==> config.mk <==
export PLATFORM = ihp-sg13g2
export DESIGN_NAME = pipe_perf_monitor_flat
export DESIGN_NICKNAME = d
export VERILOG_FILES = /design/src/rtl/pipe_perf_monitor_if.sv /design/src/rtl/pipe_perf_monitor.sv /design/src/flat_wrapper.sv
export SDC_FILE = /design/constraint.sdc
export NUM_CORES = 1
export LEC_CHECK = 0
export ABC_AREA = 1
export ABC_CLOCK_PERIOD_IN_PS = 2000
export BUFFER_PORTS_ARGS = -buffer_cell sg13g2_buf_2
export CORE_MARGIN = 20
export CORE_UTILIZATION = 45
export DETAILED_ROUTE_END_ITERATION = 8
export PLACE_DENSITY = 0.68
export SETUP_SLACK_MARGIN = 0.2
export SLEW_MARGIN = 20
export SYNTH_ARGS = -nofsm -noshare
export SYNTH_HDL_FRONTEND = slang
export SYNTH_SLANG_ARGS = --single-unit
==> constraint.sdc <==
create_clock -name clk -period 2 [get_ports clk]
set_input_delay 0.1 -clock clk [delete_from_list [all_inputs] [get_ports clk]]
set_output_delay 0.1 -clock clk [all_outputs]
set_load 0.1 [all_outputs]
==> src/rtl/pipe_perf_monitor_if.sv <==
// pipe_perf_monitor_if: run-control, event and read-port signals between the
// pipelined MIPS core (master) and the performance monitor (slave).
interface pipe_perf_monitor_if #(
  parameter int NUM_EVT = 4,
  parameter int CNT_W   = 32,
  parameter int SEL_W   = 3
);
  logic               halt;
  logic               go;
  logic [NUM_EVT-1:0] evt;
  logic               freeze;
  logic               clr;
  logic               snap;
  logic               rd_shadow;
  logic [SEL_W-1:0]   rd_sel;
  logic [CNT_W-1:0]   rd_data;
  logic [NUM_EVT:0]   ovf;
  logic               running;

  modport master (
    output halt, go, evt, freeze, clr, snap, rd_shadow, rd_sel,
    input  rd_data, ovf, running
  );

  modport slave (
    input  halt, go, evt, freeze, clr, snap, rd_shadow, rd_sel,
    output rd_data, ovf, running
  );
endinterface

==> src/rtl/pipe_perf_monitor.sv <==
// pipe_perf_monitor: run/halt control plus cycle and event counters for the
// pipelined MIPS core, with a snapshot bank and a registered read port.
// Counter index 0 is the cycle counter, index k is event counter k-1.
// Optional build macro PERF_SAT_EN: counters saturate at all-ones instead of
// wrapping; the overflow flag sets on the first increment attempt at maximum.
module pipe_perf_monitor #(
  parameter int NUM_EVT = 4,
  parameter int CNT_W   = 32,
  parameter int SEL_W   = 3
) (
  input logic               clk,
  input logic               rst,
  pipe_perf_monitor_if.slave bus
);

  localparam int NCNT = NUM_EVT + 1;
  localparam logic [CNT_W-1:0] CNT_MAX = '1;

  typedef enum logic {
    RUN    = 1'b0,
    HALTED = 1'b1
  } state_t;

  state_t            state;
  logic              running;
  logic [NCNT-1:0]   inc;
  logic [NCNT-1:0]   ovf_q;
  logic [CNT_W-1:0]  live   [NCNT];
  logic [CNT_W-1:0]  shadow [NCNT];
  logic [CNT_W-1:0]  rd_next;
  logic [CNT_W-1:0]  rd_q;

  // The pipeline may advance in RUN, or in HALTED while go is held (step/resume)
  always_comb begin
    running = (state == RUN) || bus.go;
  end

  // Per-counter increment requests; freeze only holds the event counters
  always_comb begin
    inc    = '0;
    inc[0] = running;
    for (int i = 0; i < NUM_EVT; i++) begin
      inc[i+1] = running && bus.evt[i] && !bus.freeze;
    end
  end

  // Run/halt FSM: halt without go parks the core, go without halt resumes it
  always_ff @(posedge clk) begin
    if (rst) begin
      state <= RUN;
    end else begin
      case (state)
        RUN: begin
          if (bus.halt && !bus.go) begin
            state <= HALTED;
          end
        end
        HALTED: begin
          if (bus.go && !bus.halt) begin
            state <= RUN;
          end
        end
        default: state <= RUN;
      endcase
    end
  end

  // Live counters and sticky overflow flags; clear beats increment
  always_ff @(posedge clk) begin
    if (rst || bus.clr) begin
      for (int k = 0; k < NCNT; k++) begin
        live[k] <= '0;
      end
      ovf_q <= '0;
    end else begin
      for (int k = 0; k < NCNT; k++) begin
        if (inc[k]) begin
          if (live[k] == CNT_MAX) begin
            ovf_q[k] <= 1'b1;
`ifdef PERF_SAT_EN
            // Saturating build: the counter simply stays at all-ones
`else
            live[k] <= '0;
`endif
          end else begin
            live[k] <= live[k] + CNT_W'(1);
          end
        end
      end
    end
  end

  // Snapshot bank captures the pre-edge live values, so snap+clr keeps the old counts
  always_ff @(posedge clk) begin
    if (rst) begin
      for (int k = 0; k < NCNT; k++) begin
        shadow[k] <= '0;
      end
    end else if (bus.snap) begin
      for (int k = 0; k < NCNT; k++) begin
        shadow[k] <= live[k];
      end
    end
  end

  // Read mux: selects live or shadow counter, unused select codes read as zero
  always_comb begin
    rd_next = '0;
    for (int k = 0; k < NCNT; k++) begin
      if (bus.rd_sel == SEL_W'(k)) begin
        rd_next = bus.rd_shadow ? shadow[k] : live[k];
      end
    end
  end

  // Registered read data for the display/LED path
  always_ff @(posedge clk) begin
    if (rst) begin
      rd_q <= '0;
    end else begin
      rd_q <= rd_next;
    end
  end

  assign bus.running = running;
  assign bus.ovf     = ovf_q;
  assign bus.rd_data = rd_q;

endmodule

==> src/flat_wrapper.sv <==
// flat-port wrapper written by rule: the top's interface ports become plain ports
module pipe_perf_monitor_flat 
#(
  parameter int NUM_EVT = 4,
  parameter int CNT_W   = 32,
  parameter int SEL_W   = 3
)
  (clk, rst, bus_halt, bus_go, bus_evt, bus_freeze, bus_clr, bus_snap, bus_rd_shadow, bus_rd_sel, bus_rd_data, bus_ovf, bus_running);
  pipe_perf_monitor_if #(.NUM_EVT(NUM_EVT), .CNT_W(CNT_W), .SEL_W(SEL_W)) bus_i ();
  input logic clk;
  input logic rst;
  input wire logic [$bits(bus_i.halt)-1:0] bus_halt;
  input wire logic [$bits(bus_i.go)-1:0] bus_go;
  input wire logic [$bits(bus_i.evt)-1:0] bus_evt;
  input wire logic [$bits(bus_i.freeze)-1:0] bus_freeze;
  input wire logic [$bits(bus_i.clr)-1:0] bus_clr;
  input wire logic [$bits(bus_i.snap)-1:0] bus_snap;
  input wire logic [$bits(bus_i.rd_shadow)-1:0] bus_rd_shadow;
  input wire logic [$bits(bus_i.rd_sel)-1:0] bus_rd_sel;
  output wire logic [$bits(bus_i.rd_data)-1:0] bus_rd_data;
  output wire logic [$bits(bus_i.ovf)-1:0] bus_ovf;
  output wire logic [$bits(bus_i.running)-1:0] bus_running;
  assign bus_i.halt = bus_halt;
  assign bus_i.go = bus_go;
  assign bus_i.evt = bus_evt;
  assign bus_i.freeze = bus_freeze;
  assign bus_i.clr = bus_clr;
  assign bus_i.snap = bus_snap;
  assign bus_i.rd_shadow = bus_rd_shadow;
  assign bus_i.rd_sel = bus_rd_sel;
  assign bus_rd_data = bus_i.rd_data;
  assign bus_ovf = bus_i.ovf;
  assign bus_running = bus_i.running;
  pipe_perf_monitor #(.NUM_EVT(NUM_EVT), .CNT_W(CNT_W), .SEL_W(SEL_W)) u_core (.clk(clk), .rst(rst), .bus(bus_i));
endmodule
Word level (Yosys, flattened, before mapping)

Memories as Yosys holds them, arrays and structs flattened.
Index checks and enable logic that the tools add are counted.
W data, S select, Z words.

Memories kept: 2
Bits in writable memories: 320
Bits in registers: 38

Add/subtract/negate cells: 5
Reduce and logical (&&, ||, !) cells: 21
Eq/ne operators: 9
Multiplexer cells: 75
Bitwise logic cells: 16

Memory list:

| memory        | words | width | read ports | clocked after Yosys merged registers in | write ports | line                    | RTL |
|---|---|---|---|---|---|---|---|
| u_core.live   | 5     | 32    | 5          | 0                                       | 5           | pipe_perf_monitor.sv:28 | `logic [CNT_W-1:0] live [NCNT];` |
| u_core.shadow | 5     | 32    | 5          | 0                                       | 5           | pipe_perf_monitor.sv:29 | `logic [CNT_W-1:0] shadow [NCNT];` |

Operators by type and width:

| cell                    | count |
|---|---|
| $mux W32                | 25 |
| $add A32 B1 Y32 const B | 5 |
| $eq A32 B32 Y1 const B  | 5 |
| $mux W1                 | 49 |
| $or A1 B1 Y1            | 15 |
| $logic_and A1 B1 Y1     | 10 |
| $reduce_and A2 Y1       | 5 |
| $eq A3 B2 Y1 const B    | 2 |
| $eq A3 B1 Y1 const B    | 1 |
| $eq A3 B3 Y1 const B    | 1 |
| $logic_not A1 Y1        | 3 |
| $logic_not A3 Y1        | 1 |
| $logic_or A1 B1 Y1      | 2 |
| $pmux W1 S2             | 1 |
| $not A1 Y1              | 1 |

Longest topological paths before layout

Gate-level depths: netlist (run 1).

Depth in word-level cells: 9
Depth in mapped cells: 26
Depth with buffers taken out: 25

Worst setup path after synthesis (run 1)

No wires, ideal clock.

Kind: reg-to-reg
Start point: register u_core.state
End point: memory u_core.live[1][29]
Path slack: -0.185 ns
Required time: 1.880 ns
Data arrival time: 2.065 ns
Setup time: 0.120 ns
Clock period less this slack: 2.185 ns
Cell stages (with the launch flop): 25
Cell sequence: dfrbpq_1 > nand2_2 > buf_8 > nand3_1 > nand2_2 > nand2_2 > nor2_2 > nand2_2 > nor2_2 > nand2_2 > nor2_2 > nand2_2 > nor2_2 > inv_2 > nor2_2 > nand3_1 > nor3_2 > nand2_2 > nor2_2 > nand2_2 > nor3_2 > nand2_2 > nor3_2 > nor2_1 > nor2_1

RTL lines:

| what                     | line                    | RTL |
|---|---|---|
| start: declaration       | pipe_perf_monitor.sv:24 | `state_t state;` |
| start signal: assignment | pipe_perf_monitor.sv:50 | `state <= RUN;` |
| start signal: assignment | pipe_perf_monitor.sv:55 | `state <= HALTED;` |
| start signal: assignment | pipe_perf_monitor.sv:60 | `state <= RUN;` |
| end: declaration         | pipe_perf_monitor.sv:28 |  |

==> results.json, run 1 <==
{
  "io_buffers": 52,
  "drive_gt1_share_pct": 18.1,
  "yosysWarnings": 1,
  "fin_ws_ns": -0.527,
  "synthTopCellsByArea": "dfrbpq_1, nand2_1, o21ai_1",
  "grt_max_degree": 9,
  "grt_pass1_vias": 16600,
  "clockBufferDepth": 3,
  "synth-compound-area-share_pct": 13.2,
  "first_pass_iters": 5,
  "finalHoldViolCount": 0,
  "synthFlopType": "dfrbpq_1",
  "drc": 0,
  "chipHeight_um": 302,
  "rows": 68,
  "synth-xor-area-share_pct": 0.0939,
  "nFillCells": 3317,
  "clock_latency_ns": 0.33,
  "path_clk_slew_ns": 0.03,
  "antenna_cells": 0,
  "synth_top_area_share_pct": 56.7,
  "cts_buffers": 54,
  "die_x_um": 302,
  "routed_wl_um": 80100,
  "overflow": 0,
  "yosysTopAreaCell": "dfrbpq_1",
  "slew_headroom_pct": 83.6,
  "start_kind": "register",
  "drv_slew": 0,
  "power.density_nw_per_um2": 386,
  "nNetsFinal": 2987,
  "netlist_area_um2": 30900,
  "synth_comb_area_leader": "simple AND/OR/NAND/NOR gates",
  "synth.distinct_cells": 30,
  "slowest_stage": "dfrbpq_2",
  "pre_cts_ws_ns": -0.275,
  "violations": "negative setup slack",
  "hpwl_um": 58700,
  "multiInputGateArea_um2": 12300,
  "ant_nets": 0,
  "dieArea_um2": 91300,
  "worstSetupEndpointType": "register",
  "seq_area_um2": 17500,
  "rsz0062_at_grt": "true",
  "track_usage_pct": 11.1,
  "drt-initial-drc-count": 1217,
  "status": "finished, violations left",
  "cap_violations": 0,
  "worstMarginPinSlew_ns": 0.412,
  "antenna_found_initial": 0,
  "gp_congestion": 0.486,
  "root_buffer": "buf_8",
  "syn_area_per_cell_um2": 15.7,
  "clock_skew_ns": 0.0126,
  "tapCellCount": 0,
  "arrival_ns": 2.74,
  "synth_most_common_cell": "dfrbpq_1",
  "synthTopCellsByCount": "dfrbpq_1, nand2_1, nor2_1",
  "crit_required_ns": 2.21,
  "synth_seq_area_share_pct": 56.7,
  "synthSimpleGateAreaFrac_pct": 23.2,
  "critPathMaxFanout": 4,
  "fmax_ghz": 0.396,
  "crit_top_cell": "buf_1",
  "hold_class": "in -> reg",
  "setup_tns_ns": -22.89,
  "area_growth_pct": 36.7,
  "vias": 17200,
  "drv_fanout": 0,
  "fin_util_pct": 62.9,
  "ir_worst_vdd_uv": 12100,
  "coreArea_um2": 67200,
  "leakagePower_nw": 1810,
  "cts_tree": "built",
  "setup-violations-final": 89,
  "ys_ff_latch": 358,
  "period_needed_ns": 2.53,
  "fin_crit_sh_pct": 126,
  "max_stage_delay_ns": 0.18,
  "fin_area_um2": 42300,
  "grt_pass1_wl_um": 118000,
  "syn_inst": 1971,
  "cts_sinks": 358,
  "synthMuxAreaShare_pct": 0,
  "io_pins": 53,
  "worst-setup-path-type": "reg -> reg",
  "dpl_cell_area_um2": 36300,
  "vias_per_cell": 5.78,
  "htree_levels": 3,
  "wl_per_cell_um": 26.9,
  "initial_utilization_pct": 46.0
}
metal layers:
layer   track usage (%)  routed length [um]  vias up
Metal2             26.2               38500     7844
Metal3             18.3               36000      775
Metal5                0                 109        -
Metal1                -                   -     8564
Metal4            0.682                5490       15
report_power, final:
part,internal [W],switching (W)
logic,0.000188,0.000444
registers,0.00976,0.0000164
clock network,0.00380,0.00211
cell families (layout without fill, tap and decap cells):
logic type	count (synthesis)	count (layout)
xor gates and xnor gates	2	2
other	1	358
AOI/OAI and AO/OA	413	413
buffers and inverters	340	986
and+or+nand+nor	857	857
DFF	358	358
registers in the layout, summed over array words and instances (netlist names):
register,flops
u_core.live,160
u_core.shadow,160
u_core.bus.rd_data,32
u_core.bus.ovf,5
u_core.state,1
critical path: cells and delay by family (launching register included):
family	cells	cell delay, ns
compound gates	1	0.07
buf+inv	24	1.81
flops	1	0.18
simple gates	4	0.34
cells in the final DEF, fill, tap and decap left out, types with 100 or more instances in the layout:
master	Yosys	layout
tiehi	1	358
buf_1	98	494
nor3_2	20	100
dfrbpq_1	358	354
inv_1	231	201
nor2_1	245	182
nand2_1	290	272
buf_2	0	148
a22oi_1	121	121
o21ai_1	198	198
area by class of cell:
cell class / count / share of cell area, %
Inverter: 238 / 3.28
Clock buffer: 57 / 5.65
Multi-Input combinational cell: 1272 / 29.2
Timing Repair Buffer: 690 / 14.2
Clock inverter: 1 / 0.0172
Tie cell: 358 / 6.15
Sequential cell: 358 / 41.5
what timing repair did:
action | CTS | global route
hold endpoints to repair | 1 | 0
gates cloned | 0 | 0
setup buffers | 196 | 71
setup endpoints to repair | 118 | 155
pin swaps | 44 | 75
hold buffers | 1 | 0
gates resized for setup | 118 | 210
final timing paths:
path	startpoint	endpoint	slack, ns	depth (start not counted)
min reg2reg	u_core.shadow[0][134]	u_core.shadow[0][134]	0.29	2
max reg2reg	u_core.state	u_core.live[1][31]	-0.53	29
min	bus_snap	u_core.shadow[0][151]	0.04	4
max	u_core.state	u_core.live[1][31]	-0.53	29
stage by stage:
| stage | power [W] | hold slack, ns | cells |
|---|---|---|---|
| after detailed placement | 0.0104 | 0.282 | 2648 |
| after global placement | 0.0104 | 0.278 | 2648 |
| after CTS | 0.0163 | 0.00869 | 2903 |
| final | 0.0163 | 0.0352 | 2974 |
| after floorplan | 0.0102 | 0.206 | 2328 |
| after global routing | 0.0166 | 0.0154 | 2974 |
Note: power is estimated with default switching activity, not from simulation.
==> run 2, diff against run 1 <==
- CORE_ASPECT_RATIO: not set -> 2
==> results.json, run 2 (synthesis gave the netlist of run 1 again) <==
{
  "status": "finished, violations left",
  "violations": "negative setup slack",
  "worst-setup-path-type": "reg -> reg",
  "antenna_found_initial": 0,
  "crit_required_ns": 2.15,
  "clock_skew_ns": 0.00762,
  "grt_max_degree": 9,
  "worstMarginPinSlew_ns": 0.479,
  "cts_sinks": 358,
  "ant_nets": 0,
  "cts_tree": "built",
  "rows": 97,
  "arrival_ns": 2.75,
  "min-delay-start": "bus_go",
  "slowest_stage": "nor4_2",
  "max_stage_delay_ns": 0.21,
  "fmax_ghz": 0.384,
  "rrSetupSlack_ns": -0.60,
  "io_pins": 53,
  "ir_worst_vdd_uv": 6560,
  "grt_pass1_vias": 16800,
  "tapCellCount": 0,
  "first_pass_iters": 5,
  "coreArea_um2": 67800,
  "fin_crit_sh_pct": 130,
  "drv_slew": 0,
  "holdPathEnd": "u_core.state",
  "critPathMaxFanout": 2,
  "leakagePower_nw": 1800,
  "period_needed_ns": 2.60,
  "drt-initial-drc-count": 1716,
  "layout_common_cells": "buf_1, tiehi, dfrbpq_1",
  "pre_cts_ws_ns": -0.319,
  "path_clk_slew_ns": 0.03,
  "htree_levels": 3,
  "power.density_nw_per_um2": 389,
  "hpwl_um": 62500,
  "gp_congestion": 0.498,
  "area_growth_pct": 40.2,
  "die_x_um": 225,
  "hold_class": "in -> reg",
  "fin_ws_ns": -0.601,
  "vias_per_cell": 6.14,
  "slew_headroom_pct": 80.9,
  "rsz0062_at_grt": "true",
  "chipHeight_um": 411,
  "initial_utilization_pct": 45.6,
  "track_usage_pct": 11.6,
  "nNetsFinal": 3009,
  "overflow": 0,
  "r2r-start": "u_core.live[2][1]",
  "drc": 0,
  "vias": 18400,
  "drive_gt1_share_pct": 19.0,
  "cts_buffers": 54,
  "final_common_cell": "buf_1",
  "drv_fanout": 0,
  "hold-path-cell-count": 4,
  "worstSetupEndpointType": "register",
  "rr_worst_depth": 29,
  "root_buffer": "buf_16",
  "grt_pass1_wl_um": 123000,
  "clockBufferDepth": 3,
  "clock_latency_ns": 0.28,
  "wl_per_cell_um": 28.9,
  "antenna_cells": 0,
  "routed_wl_um": 86500,
  "fin_area_um2": 43400,
  "finalHoldViolCount": 0,
  "reg2reg_to": "u_core.live[2][26]",
  "dieArea_um2": 92600,
  "dpl_cell_area_um2": 36600,
  "cap_violations": 0,
  "setup-violations-final": 136,
  "io_buffers": 52,
  "start_kind": "register"
}
==> run 2: cell count changes in the layout (fill, tap and decap cells not counted), moves of 8 or more <==
| cell | change |
|---|---|
| nor4_1 | +9 |
| buf_16 | +21 |
| nor4_2 | -9 |
| nor3_2 | +38 |
| nor2_1 | +11 |
| nor3_1 | -38 |
| inv_1 | +8 |
| inv_2 | -11 |
| nor2_2 | -11 |
==> run 2: where the power goes <==
part	total, W	switching [W]	internal, W
logic	0.000757	0.000492	0.000264
clock network	0.00632	0.00218	0.00415
registers	0.00979	0.0000172	0.00977
total	0.0169	0.00269	0.0142
==> run 2: final cells by class <==
class / instances / area [um^2]
tie: 358 / 2600
multi-input combinational: 1272 / 12400
inverter: 238 / 1380
sequential: 358 / 17500
timing repair buffer: 712 / 6790
fill: 3330 / 24400
clock buffer: 57 / 2590
clock inverter: 1 / 7.26
==> run 2: critical path: cells and delay by family, from the launching register on <==
| kind | cells | cell delay (ns) |
|---|---|---|
| buffers and inverters | 9 | 0.58 |
| DFF | 1 | 0.19 |
| and+or+nand+nor | 20 | 1.72 |
==> run 2: what timing repair did <==
item                       CTS  global route
hold buffers                 1             0
setup buffers              204            69
setup endpoints to repair   89           161
pin swaps                   57            74
gates resized for setup    133           230
hold endpoints to repair     1             0
==> run 2: worst max-delay path by stage <==
stage / slack [ns] / depth (start not counted) / to / start
5_1_grt: -0.76 / 29 / u_core.live[2][26] / u_core.live[2][1]
4_1_cts: -0.30 / 25 / u_core.live[1][28] / u_core.state
3_3_place_gp: -0.26 / 18 / u_core.live[4][28] / u_core.live[4][1]
2_1_floorplan: -0.17 / 24 / u_core.live[1][29] / u_core.state
6_report: -0.60 / 29 / u_core.live[2][26] / u_core.live[2][1]
3_5_place_dp: -0.32 / 26 / u_core.live[1][29] / bus_go
==> run 2: through the flow <==
step | std cells | hold slack (ns) | total power (W) | TNS, ns | util, %
after floorplan | 2328 | 0.206 | 0.0102 | -2.00 | -
after global placement | 2664 | 0.278 | 0.0104 | -4.35 | 54.0
after detailed placement | 2664 | 0.281 | 0.0104 | -5.76 | 54.0
after CTS | 2927 | 0.0590 | 0.0167 | -12.17 | 61.2
after global routing | 2996 | 0.0809 | 0.0172 | -64.07 | 64.0
final | 2996 | 0.0909 | 0.0169 | -44.62 | 64.0
==> run 2: metal layers <==
layer / vias to the layer above / GRT usage [%] / wire (um)
Metal5: - / 0 / 80
Metal4: 17 / 2.26 / 11900
Metal3: 1292 / 14.2 / 29700
Metal2: 8463 / 32.2 / 44900
Metal1: 8630 / - / -
==> run 3, diff against run 2 <==
- ABC_CLOCK_PERIOD_IN_PS: 2000 -> 3000
- PLACE_DENSITY: 0.68 -> 0.65
- clock period: 2 -> 3 ns (I/O delays scaled with it)
==> results.json, run 3 (synthesis gave the netlist of run 1 again) <==
{
  "setup_tns_ns": 0,
  "die_x_um": 225,
  "dp.cells": 2439,
  "fmax_ghz": 0.372,
  "grt_pass1_vias": 14800,
  "cts_sinks": 358,
  "antenna_cells": 0,
  "clock_skew_ns": 0.00827,
  "drv_fanout": 0,
  "area_growth_pct": 21.3,
  "io_buffers": 52,
  "total_power_w": 0.0111,
  "worst-setup-path-type": "reg -> reg",
  "antenna_found_initial": 0,
  "hold_class": "in -> reg",
  "htree_levels": 3,
  "start_kind": "register",
  "drt-initial-drc-count": 1295,
  "coreArea_um2": 67800,
  "wl_metal3_um": 26800,
  "final_common_cell": "tiehi",
  "chipHeight_um": 411,
  "status": "finished clean",
  "slew_headroom_pct": 74.9,
  "dpl_cell_area_um2": 34500,
  "fin_util_pct": 55.4,
  "root_buffer": "buf_16",
  "initial_utilization_pct": 45.6,
  "vias": 15800,
  "hpwl_um": 61800,
  "setup-violations-final": 0,
  "drive_gt1_share_pct": 8.55,
  "cts_tree": "built",
  "routed_wl_um": 77500,
  "cap_violations": 0,
  "fin_crit_sh_pct": 89.5,
  "grt_max_degree": 9,
  "tapCellCount": 0,
  "grt_pass1_wl_um": 113000,
  "leakagePower_nw": 2050,
  "route.metal4.wl_um": 6800,
  "vias_per_cell": 6.24,
  "nFillCells": 3805,
  "gp_congestion": 0.501,
  "layout_common_cells": "tiehi, dfrbpq_1, nand2_1",
  "clock_latency_ns": 0.28,
  "cts_hold_buf": 0,
  "drc": 0,
  "wl_metal2_um": 43700,
  "period_needed_ns": 2.69,
  "crit_required_ns": 3.15,
  "worstMarginPinSlew_ns": 0.629,
  "drv_slew": 0,
  "ant_nets": 0,
  "clockBufferDepth": 3,
  "fin_area_um2": 37500,
  "first_pass_iters": 5,
  "finalHoldViolCount": 0,
  "track_usage_pct": 10.8,
  "overflow": 0,
  "path_clk_slew_ns": 0.02,
  "power.density_nw_per_um2": 295,
  "nNetsFinal": 2551,
  "dieArea_um2": 92600,
  "arrival_ns": 2.83,
  "final_cells": 2538,
  "worstSetupEndpointType": "register",
  "ir_worst_vdd_uv": 7800,
  "critPathMaxFanout": 5,
  "cts_buffers": 54,
  "io_pins": 53,
  "rsz0062_at_grt": "true",
  "rows": 97,
  "wl_per_cell_um": 30.5,
  "rrSetupSlack_ns": 0.31
}
run 3: changes by cell type in the layout (fill, tap and decap cells not counted), moves of 21 or more:
cell	delta
nor3_2	-117
buf_1	-315
nor2_1	+50
nor3_1	+117
nor2_2	-50
buf_8	-29
buf_2	-88
inv_1	+21
run 3: final cells by class:
cell class / count / area, um^2 / share of cell area (%)
clock buffer: 57 / 2590 / 6.89
clock inverter: 1 / 7.26 / 0.0193
inverter: 238 / 1310 / 3.50
multi-input combinational: 1272 / 11300 / 30.2
sequential: 358 / 17500 / 46.8
tie: 358 / 2600 / 6.93
timing repair buffer: 254 / 2150 / 5.72
run 3: per-stage QoR:
step,setup slack (ns),hold slack (ns)
floorplan,0.815,0.256
finish,0.314,0.0624
detailed placement,0.206,0.282
CTS,0.217,0.0287
global route,0.142,0.0583
global placement,0.308,0.278
run 3: repair_timing:
action                                  in CTS  in global routing
setup buffers                                2                 39
hold endpoints to repair                     0                  0
pin swaps                                    1                 24
resized for setup                            0                 15
endpoints found under the setup margin       1                 22
run 3: path summary, 6_finish.rpt:
kind,from,endpoint,cells after the start
worst max-delay path,u_core.state,u_core.live[1][30],23
worst max register to register,u_core.state,u_core.live[1][30],23
worst min-delay path,bus_halt,u_core.state,3
worst min register to register,u_core.shadow[0][158],u_core.shadow[0][158],2
run 3: routing by layer:
metal / share of wire, % / vias to the layer above / GRT usage [%]
Metal2: 56 / 7349 / 31.3
Metal3: 35 / 784 / 13.1
Metal5: 0.094 / - / 0
Metal4: 8.8 / 5 / 1.02
Metal1: - / 7705 / -
run 3: power by group:
part / internal (W) / switching [W]
Sequential: 0.00651 / 0.0000162
Combinational: 0.0000679 / 0.000267
Clock: 0.00276 / 0.00145
Total: 0.00934 / 0.00174
run 3: critical path: stages (launching register included):
cell	delay (ns)
dfrbpq_2	0.19
nand2_2	0.07
buf_8	0.09
nand3_1	0.15
nand2_2	0.09
nand2_2	0.08
nor2_2	0.08
nand2_2	0.07
nor2_2	0.09
nand2_2	0.07
nor2_2	0.13
nand2_2	0.09
nor2_2	0.10
inv_2	0.05
nor2_2	0.08
nand3_1	0.09
buf_4	0.10
nor3_2	0.16
nand2_2	0.11
nor2_2	0.10
nand2_2	0.10
nor4_2	0.23
a21oi_1	0.12
nor3_1	0.11
